## src/rtl/mitchell_pkg.sv

```systemverilog
// Shared types and default widths for the Mitchell product accumulator.
package mitchell_pkg;

  localparam int unsigned ACC_W_DEF = 36;
  localparam int unsigned LEN_W_DEF = 8;
  localparam int unsigned PROD_W    = 32;

  typedef enum logic [1:0] {
    ST_IDLE  = 2'd0,
    ST_ACCUM = 2'd1,
    ST_DONE  = 2'd2
  } state_t;

endpackage

```

## src/rtl/mitchell_sat_add.sv

```systemverilog
// Combinational unsigned adder that clamps to all-ones on carry-out.
module mitchell_sat_add #(
  parameter int unsigned W = 36
) (
  input  logic [W-1:0] i_a,
  input  logic [W-1:0] i_b,
  output logic [W-1:0] o_sum,
  output logic         o_ovf
);

  logic [W:0] w_full;

  assign w_full = {1'b0, i_a} + {1'b0, i_b};
  assign o_ovf  = w_full[W];
  assign o_sum  = w_full[W] ? {W{1'b1}} : w_full[W-1:0];

endmodule

```

## src/rtl/mitchell_product_accumulator.sv

```systemverilog
// Sums a frame of unsigned products with saturation and hands the total
// downstream over a valid/ready handshake.
module mitchell_product_accumulator
  import mitchell_pkg::*;
#(
  parameter int unsigned ACC_W = ACC_W_DEF,
  parameter int unsigned LEN_W = LEN_W_DEF
) (
  input  logic              i_clk,
  input  logic              i_rst,
  input  logic              i_start,
  input  logic [LEN_W-1:0]  i_len,
  input  logic              i_prod_valid,
  input  logic [PROD_W-1:0] i_prod,
  output logic              o_prod_ready,
  output logic              o_acc_valid,
  output logic [ACC_W-1:0]  o_acc,
  output logic              o_sat,
  input  logic              i_acc_ready,
  output logic              o_busy
);

  // One extra bit so a zero length can encode a full 2^LEN_W frame.
  localparam int unsigned CNT_W = LEN_W + 1;

  state_t             r_state;
  state_t             w_state_nxt;
  logic [CNT_W-1:0]   r_cnt;
  logic [CNT_W-1:0]   w_cnt_nxt;
  logic [ACC_W-1:0]   r_acc;
  logic [ACC_W-1:0]   w_acc_nxt;
  logic               r_sat;
  logic               w_sat_nxt;
  logic [ACC_W-1:0]   w_sum;
  logic               w_ovf;
  logic [CNT_W-1:0]   w_len_cnt;

  mitchell_sat_add #(
    .W (ACC_W)
  ) u_sat_add (
    .i_a   (r_acc),
    .i_b   (ACC_W'(i_prod)),
    .o_sum (w_sum),
    .o_ovf (w_ovf)
  );

  assign w_len_cnt = (i_len == '0) ? {1'b1, {LEN_W{1'b0}}} : CNT_W'(i_len);

  always_ff @(posedge i_clk or posedge i_rst) begin
    if (i_rst) begin
      r_state <= ST_IDLE;
      r_cnt   <= '0;
      r_acc   <= '0;
      r_sat   <= 1'b0;
    end else begin
      r_state <= w_state_nxt;
      r_cnt   <= w_cnt_nxt;
      r_acc   <= w_acc_nxt;
      r_sat   <= w_sat_nxt;
    end
  end

  always_comb begin
    w_state_nxt = r_state;
    w_cnt_nxt   = r_cnt;
    w_acc_nxt   = r_acc;
    w_sat_nxt   = r_sat;
    unique case (r_state)
      ST_IDLE: begin
        if (i_start) begin
          w_cnt_nxt   = w_len_cnt;
          w_acc_nxt   = '0;
          w_sat_nxt   = 1'b0;
          w_state_nxt = ST_ACCUM;
        end
      end
      ST_ACCUM: begin
        if (i_prod_valid) begin
          w_acc_nxt = w_sum;
          w_sat_nxt = r_sat | w_ovf;
          w_cnt_nxt = r_cnt - CNT_W'(1);
          if (r_cnt == CNT_W'(1)) w_state_nxt = ST_DONE;
        end
      end
      ST_DONE: begin
        if (i_acc_ready) w_state_nxt = ST_IDLE;
      end
      default: w_state_nxt = ST_IDLE;
    endcase
  end

  assign o_prod_ready = (r_state == ST_ACCUM);
  assign o_acc_valid  = (r_state == ST_DONE);
  assign o_busy       = (r_state != ST_IDLE);
  assign o_acc        = r_acc;
  assign o_sat        = r_sat;

endmodule

```

## config.mk

```make
export PLATFORM = ihp-sg13g2
export DESIGN_NAME = mitchell_product_accumulator
export DESIGN_NICKNAME = d
export VERILOG_FILES = /design/src/rtl/mitchell_pkg.sv /design/src/rtl/mitchell_sat_add.sv /design/src/rtl/mitchell_product_accumulator.sv
export SDC_FILE = /design/constraint.sdc
export NUM_CORES = 1
export LEC_CHECK = 0
export BUFFER_PORTS_ARGS = -buffer_cell sg13g2_buf_2
export CELL_PAD_IN_SITES_DETAIL_PLACEMENT = 0
export CELL_PAD_IN_SITES_GLOBAL_PLACEMENT = 1
export CORE_ASPECT_RATIO = 1.25
export CORE_MARGIN = 20
export CORE_UTILIZATION = 40
export CTS_CLUSTER_SIZE = 4
export DETAILED_ROUTE_END_ITERATION = 16
export PLACE_DENSITY = 0.88
export SYNTH_ARGS = -nofsm -noshare
export SYNTH_HDL_FRONTEND = slang
export SYNTH_HIERARCHICAL = 1
export SYNTH_SLANG_ARGS = --single-unit
```

## constraint.sdc

```tcl
create_clock -name i_clk -period 4.79 [get_ports i_clk]
set_clock_uncertainty 0.2 [all_clocks]
set_input_delay 0.2395 -clock i_clk [delete_from_list [all_inputs] [get_ports i_clk]]
set_output_delay 0.2395 -clock i_clk [all_outputs]
set_load 0.03 [all_outputs]
```

# Word level (Yosys, flattened, before mapping)
# Index checks and enable logic that the tools add are counted.
# totals
register_bits	48
memories	0
mem_bits_ro	0
output_inout_bits	40
ram_bits	0
latch_bits	0
word_cells	36
input_bits	45
# classes
div	0
add_sub_neg	2
reduce_logical	6
n_mux	16
bitwise_logic	1
n_eq_ne	7
n_shift	0
n_lt_le_gt_ge	0
mul	0
# op_table
op	count
36-bit two-way mux	3
36-bit case mux with 2 select lines	1
36-bit by 32-bit adder with 37-bit output	1
9-bit two-way mux	3
9-bit case mux with 2 select lines	1
9-bit by 1-bit == test with 1-bit output, second input constant	1
9-bit by 1-bit subtractor with 9-bit output, second input constant	1
8-bit logical NOT	1
2-bit two-way mux	4
2-bit case mux with 3 select lines	1
2-bit by 1-bit inequality test with 1-bit output, second input constant	2
2-bit inequality test, second input constant	2
4-bit AND reduction	1
2-bit nonzero test	2
3-bit AND reduction	1
2-bit by 1-bit == test with 1-bit output, second input constant	1
2-bit == test, second input constant	1
2-bit logical NOT	1
1-bit two-way mux	2
1-bit case mux with 2 select lines	1
1-bit bitwise OR	1

# Longest topological paths before layout
# Gate-level depths: netlist of the first run.
# logic_depth
ltp_word	4
depth_mapped	19
mapped_depth_nobuf	17

# Cells and area by module
# Netlist of the first run, hierarchy kept.
# modules_own_cells
mod	seq_area_each_um2	area_per_inst_um2	cells_per_inst	instances
mitchell_product_accumulator	2351.5	3881.3	208	1
mitchell_sat_add	0.0	3538.0	352	1

# Least setup slack after synthesis of the first run
# OpenSTA, ideal clock, no wires.
# synth_path
path_kind	reg-to-reg
from	register r_acc[0] (netlist: o_acc[0])
to	register r_acc[31] (netlist: o_acc[31])
path_buffers	1
synth_period_minus_slack_ns	2.599
path_slack_ns	2.191
arrival_time_ns	2.281
stages_incl_launch_ff	19
path_cell_list	dfrbpq_1 a21o_2 a221oi_1 or4_2 o21ai_1 a221oi_1 or4_2 nand4_1 nand3_1 a221oi_1 or4_1 nand3_1 buf_8 inv_8 nor2_2 and3_1 nor2_2 a22oi_1 inv_1
# synth_between
elab_chain_cells	4
# synth_lines
element	line	source
start, declared	mitchell_product_accumulator.sv:30	logic [ACC_W-1:0] r_acc;
start signal, assigned	mitchell_product_accumulator.sv:58	r_acc <= w_acc_nxt;
36-bit by 32-bit adder with 37-bit output	mitchell_sat_add.sv:13	assign w_full = {1'b0, i_a} + {1'b0, i_b};
named net w_ovf	mitchell_product_accumulator.sv:35	logic w_ovf;
36-bit two-way mux	mitchell_sat_add.sv:15	assign o_sum = w_full[W] ? {W{1'b1}} : w_full[W-1:0];
named net w_sum[31]	mitchell_product_accumulator.sv:34	logic [ACC_W-1:0] w_sum;
36-bit two-way mux	mitchell_product_accumulator.sv:78	if (i_prod_valid) begin
36-bit case mux with 2 select lines	mitchell_product_accumulator.sv:68	unique case (r_state)
# The timed path passes the listed nets, and every way through them passes these cells. The select of a mux whose other input is x is not followed.
# A chain may end at the register's enable or synchronous reset.

# Final worst setup path of the first run
# layout_path
from	register r_acc[0] (netlist: o_acc[0])
to	register r_acc[6] (netlist: o_acc[6])
# layout_between
elab_chain_cells	4
# layout_lines
element	line
36-bit by 32-bit adder with 37-bit output	mitchell_sat_add.sv:13
36-bit two-way mux	mitchell_sat_add.sv:15
named net w_sum[6]	mitchell_product_accumulator.sv:34
36-bit two-way mux	mitchell_product_accumulator.sv:78
36-bit case mux with 2 select lines	mitchell_product_accumulator.sv:68
# The timed path passes the listed nets, and every way through them passes these cells. The select of a mux whose other input is x is not followed.

==> summary.md, run 1 <==
| Metric | Value |
|---|---|
| Result of the run | `complete, no violations` |
| Power density over the cells | `276.0 mW/mm²` |
| Starting density of the core | `41.45%` |
| Largest family of logic cells by synthesized area | `simple AND/OR/NAND/NOR gates` |
| Slowest library cell on the worst path | `sg13g2_or4_2` |
| Count of instances resized after the clock tree is built | `0` |
| Cell type with the largest total area after synthesis | `sg13g2_dfrbpq_1` |
| Largest stage delay on the critical path | `0.30 ns` |
| CTS tree | `done` |
| Largest net degree at the start of global routing | `9` |
| Netlist area before placement | `0.007421 mm²` |
| Share of synthesized area occupied by flip-flops and latches | `31.69%` |
| Cell count after synthesis | `560` |
| Final Net Count | `714` |
| Number of synthesized register bits | `48` |
| Number of detailed-routing iterations run before antenna repair | `4` |
| Count of buffers added by post-CTS timing repair for setup | `0` |
| Deepest level of the CTS H-tree | `3` |
| Detailed router's first-iteration violation count | `224` |
| Total non-filler cell area in the finished layout | `0.008294 mm²` |
| Max VDD drop | `0.004246 V` |
| Internal Dissipation | `1.381 mW` |
| Die H | `192.3 µm` |
| Number of distinct standard cells referenced by the synthesized netlist | `37` |
| Clock root buffer master | `sg13g2_buf_8` |
| Most instantiated cells after synthesis | `sg13g2_nand2_1 (67), sg13g2_inv_1 (53), sg13g2_dfrbpq_1 (48), sg13g2_xnor2_1 (47), sg13g2_o21ai_1 (45)` |
| Final Cycle Share | `63.75%` |
| Antenna cells | `0` |
| Placed inst area | `0.008081 mm²` |
| Avg Vias per Cell | `5.997` |
| Worst reg2reg path startpoint | `o_acc[0]` |
| Minimum period implied by the final worst setup slack | `3.054 ns` |
| Logic pwr share | `49.3%` |
| CP Max Fanout | `7` |
| Crit Path Category | `reg2reg` |
| Share of cells above drive strength 1 | `15.44%` |
| Area of the core | `0.01790 mm²` |
| Worst Setup End Kind | `register` |
| Highest Clock Rate | `0.3275 GHz` |
| Total area of sequential cells | `0.002351 mm²` |
| Setup crit start | `o_acc[0]` |
| Required time at the worst-slack endpoint | `4.65 ns` |
| Post-Route Setup TNS | `0 ns` |
| Synthesized area per cell | `13.25 µm²` |
| Fillers | `1137` |
| GP Congestion | `0.5247` |
| Num ports | `85` |
| Xor/xnor cell area share of the yosys netlist | `11.93%` |
| Arrival @ worst endpoint | `2.91 ns` |
| Layout overhead on the synthesized area | `11.76%` |
| Post-synthesis share of cell area spent on and, or, nand and nor gates | `25.36%` |
| Crit path cell chain | `a21o_2 -> a221oi_1 -> or4_2 -> o21ai_1 -> a221oi_1 -> or4_2 -> nand4_1 -> nand3_1 -> a221oi_1 -> or4_1 -> nand3_1 -> buf_1 -> buf_1 -> buf_1 -> nand2_1 -> a22oi_1 -> inv_1` |
| Wire length after detailed routing | `15.36 mm` |
| Clk network pwr share | `10.6%` |
| Max-fanout violation count | `0` |
| Hold Fails Final Rpt | `0` |
| Mean routed wirelength per cell | `23.03 µm` |
| Via count of the routed design | `4000` |
| Tapcell count | `0` |
| P_leak | `632.4 nW` |
| Mux share of post-synthesis cell area | `0.2445%` |
| Main area contributors after synthesis | `sg13g2_dfrbpq_1 (32%), sg13g2_xnor2_1 (9.2%), sg13g2_nand2_1 (6.6%)` |
| Synth Warn # | `4` |
| Kind of path behind the tightest hold check | `in2reg` |
| Remaining Overflow, GRT | `0` |
| Worst slew pin tran | `0.3623 ns` |
| Global-route wire length before repair | `24.96 mm` |
| GRT Util Overall | `6.777%` |
| Sinks on the clock net | `48` |
| Final Max Slew Viols | `0` |
| Setup crit start kind | `register` |
| Max Root-Sink Buffers | `2` |
| Area of the multi-input gates | `0.004309 mm²` |
| RSZ-0062 raised after global routing | `false` |
| Portion of total power attributed to sequential cells | `40.2%` |
| Power after layout | `2.289 mW` |
| Clock transition time at the flip-flop clock pins of the worst setup and hold paths | `0.03 ns` |
| Sw Share | `39.64%` |
| Net switching component of the power | `0.9073 mW` |
| Number of antenna violations at the first check in global routing | `0` |
| Count of unresolved DRC violations after routing | `0` |
| Fraction of synthesized cell area taken by the top area cell type | `31.69%` |
| Vias in the first global route | `3949` |
| Site row count | `39` |
| Number of max-capacitance violations reported | `0` |
| Die Footprint | `0.03112 mm²` |
| Worst relative slew slack | `85.55%` |
| Ys flop type | `sg13g2_dfrbpq_1` |
| Most frequent cell after synthesis | `sg13g2_nand2_1` |
| Number of buffers inserted during clock tree synthesis | `9` |
| Count of buffers inserted at the top-level ports | `84` |
| Clock latency at the later pin of the worst-skew pair | `0.17 ns` |
| Remaining antenna violation count | `0` |
| Post-DP HPWL | `12.45 mm` |
| Worst hold path startpoint | `i_start` |
| # hold bufs at CTS | `0` |
| Count of final setup violators | `0` |
| Area fraction in compound gates after synthesis | `20.52%` |
| X dimension of the die | `161.8 µm` |
[power by group through the flow]
stage	Sequential [mW]	Combinational, mW	Clock [mW]
2_1_floorplan	1.01	0.772	0
4_1_cts	0.920	1.13	0.250
3_5_place_dp	0.925	1.12	0
5_1_grt	0.943	1.25	0.264
3_3_place_gp	0.916	1.11	0
6_report	0.919	1.13	0.242
[path summary, 6_finish.rpt]
kind | end | slack (ns) | depth (start not counted)
max | o_acc[6] | 1.74 | 17
min reg2reg | o_sat | 0.09 | 2
min | o_sat | 0.02 | 2
max reg2reg | o_acc[6] | 1.74 | 17
min in group asynchronous | o_acc[1] | 0.18 | 2
max in group asynchronous | o_acc[12] | 3.69 | 4
[kinds of logic after synthesis]
kind of cell | count (synthesis)
simple gates | 214
compound gates | 148
buf+inv | 87
xor+xnor | 61
flops | 48
mux | 1
other cells | 1
[through the flow]
| step | utilization, % | setup slack, ns | cells | hold slack, ns |
|---|---|---|---|---|
| 2_1_floorplan | - | 2.191 | 572 | 0.07943 |
| 3_3_place_gp | 45.14 | 1.824 | 658 | 0.08994 |
| 3_5_place_dp | 45.14 | 1.685 | 658 | 0.09370 |
| 4_1_cts | 46.33 | 1.757 | 667 | 0.006590 |
| 5_1_grt | 46.33 | 1.480 | 667 | 0.01715 |
| 6_report | 46.33 | 1.736 | 667 | 0.01878 |
[metal layers]
layer,up-vias,routed length [µm],GRT usage (%)
Metal2,1762,8586,18.27
Metal5,-,10,0
Metal1,2151,-,-
Metal4,2,395,0
Metal3,85,6367,9.881
[cell type report]
class / instances / share of cell area, %
Inverter: 55 / 3.828
Sequential cell: 48 / 28.35
Multi-Input combinational cell: 424 / 51.96
Clock buffer: 9 / 2.560
Tie cell: 13 / 1.138
Timing Repair Buffer: 118 / 12.16
[registers in the layout, indices dropped and copies added (netlist names)]
register,flops
o_sat,1
r_cnt,9
o_acc,36
r_state,2
[worst max-delay path, delay by kind of cell, from the launching register on]
kind                   cells  cell delay [ns]
AO/OA/AOI/OAI              6             0.76
buffers and inverters      4             0.50
flip-flops                 1             0.22
AND/OR/NAND/NOR            7             1.25
[layout by cell type (no fill, tap or decap), types with 2 or more instances in the layout]
master	count
sg13g2_a21o_1	16
sg13g2_a21oi_1	37
sg13g2_a221oi_1	8
sg13g2_a22oi_1	41
sg13g2_and2_1	19
sg13g2_and3_1	5
sg13g2_and4_1	2
sg13g2_buf_1	34
sg13g2_buf_2	84
sg13g2_buf_8	9
sg13g2_dfrbpq_1	48
sg13g2_inv_1	53
sg13g2_nand2_1	67
sg13g2_nand2b_1	11
sg13g2_nand3_1	21
sg13g2_nand3b_1	2
sg13g2_nand4_1	11
sg13g2_nor2_1	37
sg13g2_nor2_2	2
sg13g2_nor2b_1	5
sg13g2_nor3_1	9
sg13g2_nor4_1	5
sg13g2_o21ai_1	45
sg13g2_or2_1	9
sg13g2_or4_1	3
sg13g2_or4_2	3
sg13g2_tielo	13
sg13g2_xnor2_1	47
sg13g2_xor2_1	14
Power figures use the tool's default switching activity.
==> inputs of run 2 (changes only) <==
==> constraint.sdc (replaced) <==
create_clock -name i_clk -period 2.9 [get_ports i_clk]
set_clock_uncertainty 0.2 [all_clocks]
set_input_delay 0.145 -clock i_clk [delete_from_list [all_inputs] [get_ports i_clk]]
set_output_delay 0.145 -clock i_clk [all_outputs]
set_load 0.03 [all_outputs]
==> run 2 against run 1 <==
Critical path depth stayed put; sequential share of layout area is 0.44 points lower; die area stayed put; via count is 2.8% higher; largest cell class unchanged; sequential cell count stayed put; register-to-register slack worse by 1.5 ns; clock-buffer cell count stayed put; fmax is 13% higher; largest power group unchanged; highest routed layer is now Metal4.
==> summary.md, run 2 (synthesis results as in run 1) <==
| Metric | Value |
|---|---|
| Clk network pwr share | `10.4%` |
| Minimum period implied by the final worst setup slack | `2.699 ns` |
| Area of the core | `0.01790 mm²` |
| Final Max Slew Viols | `0` |
| Max VDD drop | `0.006202 V` |
| Worst hold path startpoint | `i_len[7]` |
| Setup crit start kind | `register` |
| Count of buffers inserted at the top-level ports | `84` |
| Global-route wire length before repair | `24.76 mm` |
| Result of the run | `complete, no violations` |
| Clock root buffer master | `sg13g2_buf_8` |
| Avg Vias per Cell | `6.056` |
| Num ports | `85` |
| Leading cell type in the layout, fill and taps excluded | `sg13g2_buf_2` |
| Max Root-Sink Buffers | `2` |
| Site row count | `39` |
| Worst relative slew slack | `83.25%` |
| Largest stage delay on the critical path | `0.21 ns` |
| Die H | `192.3 µm` |
| Sinks on the clock net | `48` |
| RSZ-0062 raised after global routing | `false` |
| Final Cycle Share | `93.06%` |
| Post-Route Setup TNS | `0 ns` |
| Highest-count cells in the layout ignoring fill and taps | `sg13g2_buf_2 (87), sg13g2_nand2_1 (67), sg13g2_inv_1 (53)` |
| Starting density of the core | `41.45%` |
| CTS tree | `done` |
| Count of unresolved DRC violations after routing | `0` |
| CP Max Fanout | `6` |
| Number of max-capacitance violations reported | `0` |
| Clock latency at the later pin of the worst-skew pair | `0.17 ns` |
| Required time at the worst-slack endpoint | `2.76 ns` |
| Slowest library cell on the worst path | `sg13g2_a221oi_1` |
| Final Net Count | `726` |
| Worst slew pin tran | `0.4201 ns` |
| P_leak | `617.6 nW` |
| Sw Share | `39.62%` |
| Worst Setup End Kind | `register` |
| Remaining antenna violation count | `0` |
| Die Footprint | `0.03112 mm²` |
| Arrival @ worst endpoint | `2.56 ns` |
| Number of antenna violations at the first check in global routing | `0` |
| Share of cells above drive strength 1 | `15.91%` |
| Post-DP HPWL | `12.88 mm` |
| GRT Util Overall | `6.844%` |
| Count of buffer and inverter cells on the critical path | `2` |
| Hold Fails Final Rpt | `0` |
| X dimension of the die | `161.8 µm` |
| Core occupancy in the finished layout | `47.10%` |
| Antenna cells | `0` |
| Count of final setup violators | `0` |
| Portion of total power attributed to sequential cells | `39.6%` |
| Layout overhead on the synthesized area | `13.62%` |
| Crit-path most repeated cell | `sg13g2_o21ai_1` |
| Via count of the routed design | `4112` |
| Kind of path behind the tightest hold check | `in2reg` |
| Power density over the cells | `453.8 mW/mm²` |
| Number of detailed-routing iterations run before antenna repair | `4` |
| Critical path's top delay family | `compound AO/OA/AOI/OAI gates` |
| Number of buffers inserted during clock tree synthesis | `9` |
| Max-fanout violation count | `0` |
| Logic pwr share | `49.9%` |
| Worst reg2reg path startpoint | `o_acc[0]` |
| Setup crit start | `o_acc[0]` |
| Largest net degree at the start of global routing | `9` |
| Crit path cell chain | `a21o_2 -> a221oi_1 -> or4_2 -> o21ai_1 -> a221oi_1 -> or4_2 -> nand4_1 -> nand3_1 -> buf_1 -> nand2_1 -> a21oi_1 -> o21ai_1 -> a21o_1 -> o21ai_1 -> mux2_1 -> a22oi_1 -> inv_1` |
| Highest Clock Rate | `0.3706 GHz` |
| Clock transition time at the flip-flop clock pins of the worst setup and hold paths | `0.03 ns` |
| Number of flip-flops under the largest register name | `36` |
| Crit Path Category | `reg2reg` |
| Vias in the first global route | `3949` |
| Mean routed wirelength per cell | `23.45 µm` |
| GP Congestion | `0.5206` |
| Remaining Overflow, GRT | `0` |
| Deepest level of the CTS H-tree | `3` |
| Internal Dissipation | `2.310 mW` |
| Detailed router's first-iteration violation count | `168` |
| Tapcell count | `0` |
| Wire length after detailed routing | `15.92 mm` |
| Net switching component of the power | `1.516 mW` |
[run 2: cell types whose count changed in the layout (fill, tap and decap cells not counted), sizes merged]
| cell | previous run | this run |
|---|---|---|
| buf | 127 | 135 |
| dlygate4sd3 | 0 | 4 |
[run 2: cell type report]
| class | instances | area [µm²] |
|---|---|---|
| clock buffers | 9 | 212.3 |
| fillers | 1161 | 9471 |
| inverters | 55 | 317.5 |
| multi-input cells | 424 | 4309 |
| flip-flops and latches | 48 | 2353 |
| tie cells | 13 | 94.35 |
| repair buffers | 130 | 1145 |
[run 2: power by group through the flow]
stage,sequential (mW),combinational [mW],clock [mW]
4_1_cts,1.52,1.89,0.412
5_1_grt,1.56,2.10,0.438
3_3_place_gp,1.51,1.84,0
6_report,1.52,1.91,0.399
2_1_floorplan,1.67,1.28,0
3_5_place_dp,1.53,1.88,0
[run 2: per-stage QoR]
step / power [mW] / instance area (µm²) / hold slack, ns / cells / worst slack [ns]
2_1_floorplan: 2.944 / 7508 / 0.01708 / 572 / 0.3013
3_3_place_gp: 3.348 / 8098 / 0.08339 / 660 / 0.2136
3_5_place_dp: 3.410 / 8098 / 0.09215 / 660 / 0.06490
4_1_cts: 3.825 / 8375 / 0.003293 / 673 / 0.03757
5_1_grt: 4.095 / 8432 / 0.01876 / 679 / 0.03212
6_report: 3.826 / 8432 / 0.01095 / 679 / 0.2013
[run 2: path summary, 6_finish.rpt]
path	slack, ns	to	depth (start not counted)
worst max-delay path	0.20	o_acc[27]	17
worst min-delay path	0.01	r_cnt[7]	3
worst max register to register	0.20	o_acc[27]	17
worst min register to register	0.09	o_sat	2
max in group asynchronous	1.92	o_acc[32]	4
min in group asynchronous	0.04	o_acc[2]	2
[run 2: repair_timing]
action,4_1_cts,5_1_grt
resized for setup,0,5
setup buffers,0,6
hold buffers,4,0
endpoints found under the setup margin,0,27
hold endpoints to repair,4,0
[run 2: layer usage]
layer   wire [µm]  vias up  global-route usage [%]
Metal5          0        -                       0
Metal1          -     2173                       -
Metal3       6571       96                   10.11
Metal4        360        0                       0
Metal2       8992     1843                   18.29
[run 2: tightest hold or removal path: stages]
cell and delay [ns]:
sg13g2_buf_2 0.07, sg13g2_o21ai_1 0.08, sg13g2_a21oi_1 0.06
==> inputs of run 3 (changes only) <==
--- a/config.mk
+++ b/config.mk
@@ -5,13 +5,13 @@
 export SDC_FILE = /design/constraint.sdc
 export NUM_CORES = 1
 export LEC_CHECK = 0
-export BUFFER_PORTS_ARGS = -buffer_cell sg13g2_buf_2
+export BUFFER_PORTS_ARGS = -buffer_cell sg13g2_buf_4
 export CELL_PAD_IN_SITES_DETAIL_PLACEMENT = 0
 export CELL_PAD_IN_SITES_GLOBAL_PLACEMENT = 1
 export CORE_ASPECT_RATIO = 1.25
 export CORE_MARGIN = 20
 export CORE_UTILIZATION = 40
-export CTS_CLUSTER_SIZE = 4
+export CTS_CLUSTER_SIZE = 8
 export DETAILED_ROUTE_END_ITERATION = 16
 export PLACE_DENSITY = 0.88
 export SYNTH_ARGS = -nofsm -noshare
==> constraint.sdc (replaced) <==
create_clock -name i_clk -period 3.37 [get_ports i_clk]
set_clock_uncertainty 0.2 [all_clocks]
set_input_delay 0.1685 -clock i_clk [delete_from_list [all_inputs] [get_ports i_clk]]
set_output_delay 0.1685 -clock i_clk [all_outputs]
set_load 0.03 [all_outputs]
==> run 3 against run 2 <==
Register-to-register slack improved by 0.25 ns; global-route usage increased by 0.15 points; sequential share of layout area decreased by 1.2 points; critical endpoint unchanged; largest cell class unchanged.
==> summary.md, run 3 (synthesis results as in run 1) <==
| Metric | Value |
|---|---|
| Avg Vias per Cell | `6.007` |
| Area of the multi-input gates | `0.004309 mm²` |
| Post-Route Setup TNS | `0 ns` |
| Number of detailed-routing iterations run before antenna repair | `4` |
| Worst Setup Slack post-DPL | `0.4770 ns` |
| Count of buffers added by post-CTS timing repair for setup | `0` |
| Kind of path behind the tightest hold check | `in2async` |
| Die H | `192.3 µm` |
| Max-fanout violation count | `0` |
| Count of unresolved DRC violations after routing | `0` |
| Layout overhead on the synthesized area | `18.51%` |
| Tapcell count | `0` |
| Clock latency at the later pin of the worst-skew pair | `0.18 ns` |
| Critical path's top delay family | `simple AND/OR/NAND/NOR gates` |
| Share of cells above drive strength 1 | `15.55%` |
| CTS tree | `done` |
| Post-DP HPWL | `12.83 mm` |
| Global-route wire length before repair | `25.52 mm` |
| Reg2reg path depth | `17` |
| Number of flip-flops under the largest register name | `36` |
| Crit-path most repeated cell | `sg13g2_a221oi_1` |
| Placed inst area | `0.008533 mm²` |
| Clock root buffer master | `sg13g2_buf_8` |
| GP Congestion | `0.5246` |
| Max Root-Sink Buffers | `2` |
| Max VDD drop | `0.008008 V` |
| Remaining Overflow, GRT | `0` |
| Total area of sequential cells | `0.002351 mm²` |
| Net switching component of the power | `1.305 mW` |
| Logic pwr share | `50.7%` |
| Worst Setup End Kind | `register` |
| Register-to-register path setup slack | `0.45 ns` |
| Clock transition time at the flip-flop clock pins of the worst setup and hold paths | `0.03 ns` |
| Final Max Slew Viols | `0` |
| RSZ-0062 raised after global routing | `false` |
| Count of buffers inserted at the top-level ports | `84` |
| Remaining antenna violation count | `0` |
| Num ports | `85` |
| Portion of total power attributed to sequential cells | `39.2%` |
| Worst relative slew slack | `83.30%` |
| Crit Path Category | `reg2reg` |
| Die Footprint | `0.03112 mm²` |
| Via count of the routed design | `4019` |
| Deepest level of the CTS H-tree | `3` |
| Mean routed wirelength per cell | `23.46 µm` |
| P_leak | `609.0 nW` |
| Clk network pwr share | `10.1%` |
| Highest-count cells in the layout ignoring fill and taps | `sg13g2_buf_4 (84), sg13g2_nand2_1 (67), sg13g2_inv_1 (53)` |
| Largest net degree at the start of global routing | `9` |
| Result of the run | `complete, no violations` |
| Arrival @ worst endpoint | `2.78 ns` |
| Worst slew pin tran | `0.4187 ns` |
| X dimension of the die | `161.8 µm` |
| Setup crit start kind | `register` |
| Wire length after detailed routing | `15.70 mm` |
| Slowest library cell on the worst path | `sg13g2_or4_2` |
| Final Cycle Share | `86.73%` |
| Endpoint of the worst register-to-register path | `o_acc[27]` |
| GRT Util Overall | `6.991%` |
| Antenna cells | `0` |
| Worst reg2reg path startpoint | `o_acc[0]` |
| Leading cell type in the layout, fill and taps excluded | `sg13g2_buf_4` |
| Highest Clock Rate | `0.3421 GHz` |
| Count of buffer and inverter cells on the critical path | `3` |
| Count of final setup violators | `0` |
| Sinks on the clock net | `48` |
| Number of antenna violations at the first check in global routing | `0` |
| Number of buffers inserted during clock tree synthesis | `9` |
| CP Max Fanout | `8` |
| Detailed router's first-iteration violation count | `208` |
| Site row count | `39` |
| Sw Share | `38.79%` |
| Starting density of the core | `41.45%` |
| Largest stage delay on the critical path | `0.30 ns` |
| Internal Dissipation | `2.058 mW` |
| Power density over the cells | `382.5 mW/mm²` |
| Area of the core | `0.01790 mm²` |
| Total non-filler cell area in the finished layout | `0.008794 mm²` |
| Final Net Count | `716` |
| Number of max-capacitance violations reported | `0` |
| Crit path cell chain | `a21o_2 -> a221oi_1 -> or4_2 -> o21ai_1 -> a221oi_1 -> or4_2 -> nand4_1 -> nand3_1 -> a221oi_1 -> or4_1 -> nand3_1 -> buf_2 -> buf_1 -> nand2_1 -> mux2_1 -> a22oi_1 -> inv_1` |
| Vias in the first global route | `4085` |
| Required time at the worst-slack endpoint | `3.23 ns` |
| Minimum setup slack in the final design | `0.4471 ns` |
| Fillers | `1129` |
| Hold Fails Final Rpt | `0` |
| Minimum period implied by the final worst setup slack | `2.923 ns` |
run 3: what timing repair did:
action | 4_1_cts | 5_1_grt
hold buffers | 3 | 0
gates resized for setup | 0 | 0
endpoints found under the hold margin | 3 | 0
run 3: layer usage:
layer | global-route usage [%] | wire [µm] | vias up
Metal3 | 10.04 | 6459 | 98
Metal2 | 19.05 | 8804 | 1771
Metal1 | - | - | 2150
Metal4 | 0 | 431 | 0
Metal5 | 0 | 0 | -
run 3: power groups by stage:
stage	clock [mW]	sequential (mW)	combinational, mW
after global placement	0	1.32	1.67
after floorplan	0	1.44	1.10
after detailed placement	0	1.33	1.70
after global routing	0.370	1.35	1.89
after CTS	0.349	1.32	1.71
final	0.339	1.32	1.71
run 3: how the worst max path moves through the flow:
stage                     startpoint  cells after the start        end
final                       o_acc[0]                     17  o_acc[27]
after floorplan             o_acc[0]                     18  o_acc[31]
after detailed placement   i_prod[0]                     18  o_acc[27]
after CTS                   o_acc[0]                     17  o_acc[27]
after global placement     i_prod[0]                     18  o_acc[27]
after global routing        o_acc[0]                     17  o_acc[27]
run 3: cell type report:
cell class | count | area share, %
multi-input combinational | 424 | 49.00
sequential | 48 | 26.74
timing repair buffer | 120 | 17.17
inverter | 55 | 3.610
clock buffer | 9 | 2.414
tie | 13 | 1.073
run 3: per-stage QoR:
stage / utilization (%) / power [mW] / instances / hold slack [ns]
global route: 49.12 / 3.610 / 669 / 0.009397
global placement: 47.66 / 2.987 / 657 / 0.09815
detailed placement: 47.66 / 3.030 / 657 / 0.09720
finish: 49.12 / 3.364 / 669 / 0.01634
CTS: 49.12 / 3.384 / 669 / 0.004366
floorplan: - / 2.534 / 572 / 0.04058
run 3: worst reg2reg max path, delay by kind of cell (launching register included):
family                 cells  stage delay, ns
AND/OR/NAND/NOR            7            1.16
AO/OA/AOI/OAI              6            0.75
multiplexers               1            0.10
buffers and inverters      3            0.36
flip-flops                 1            0.24
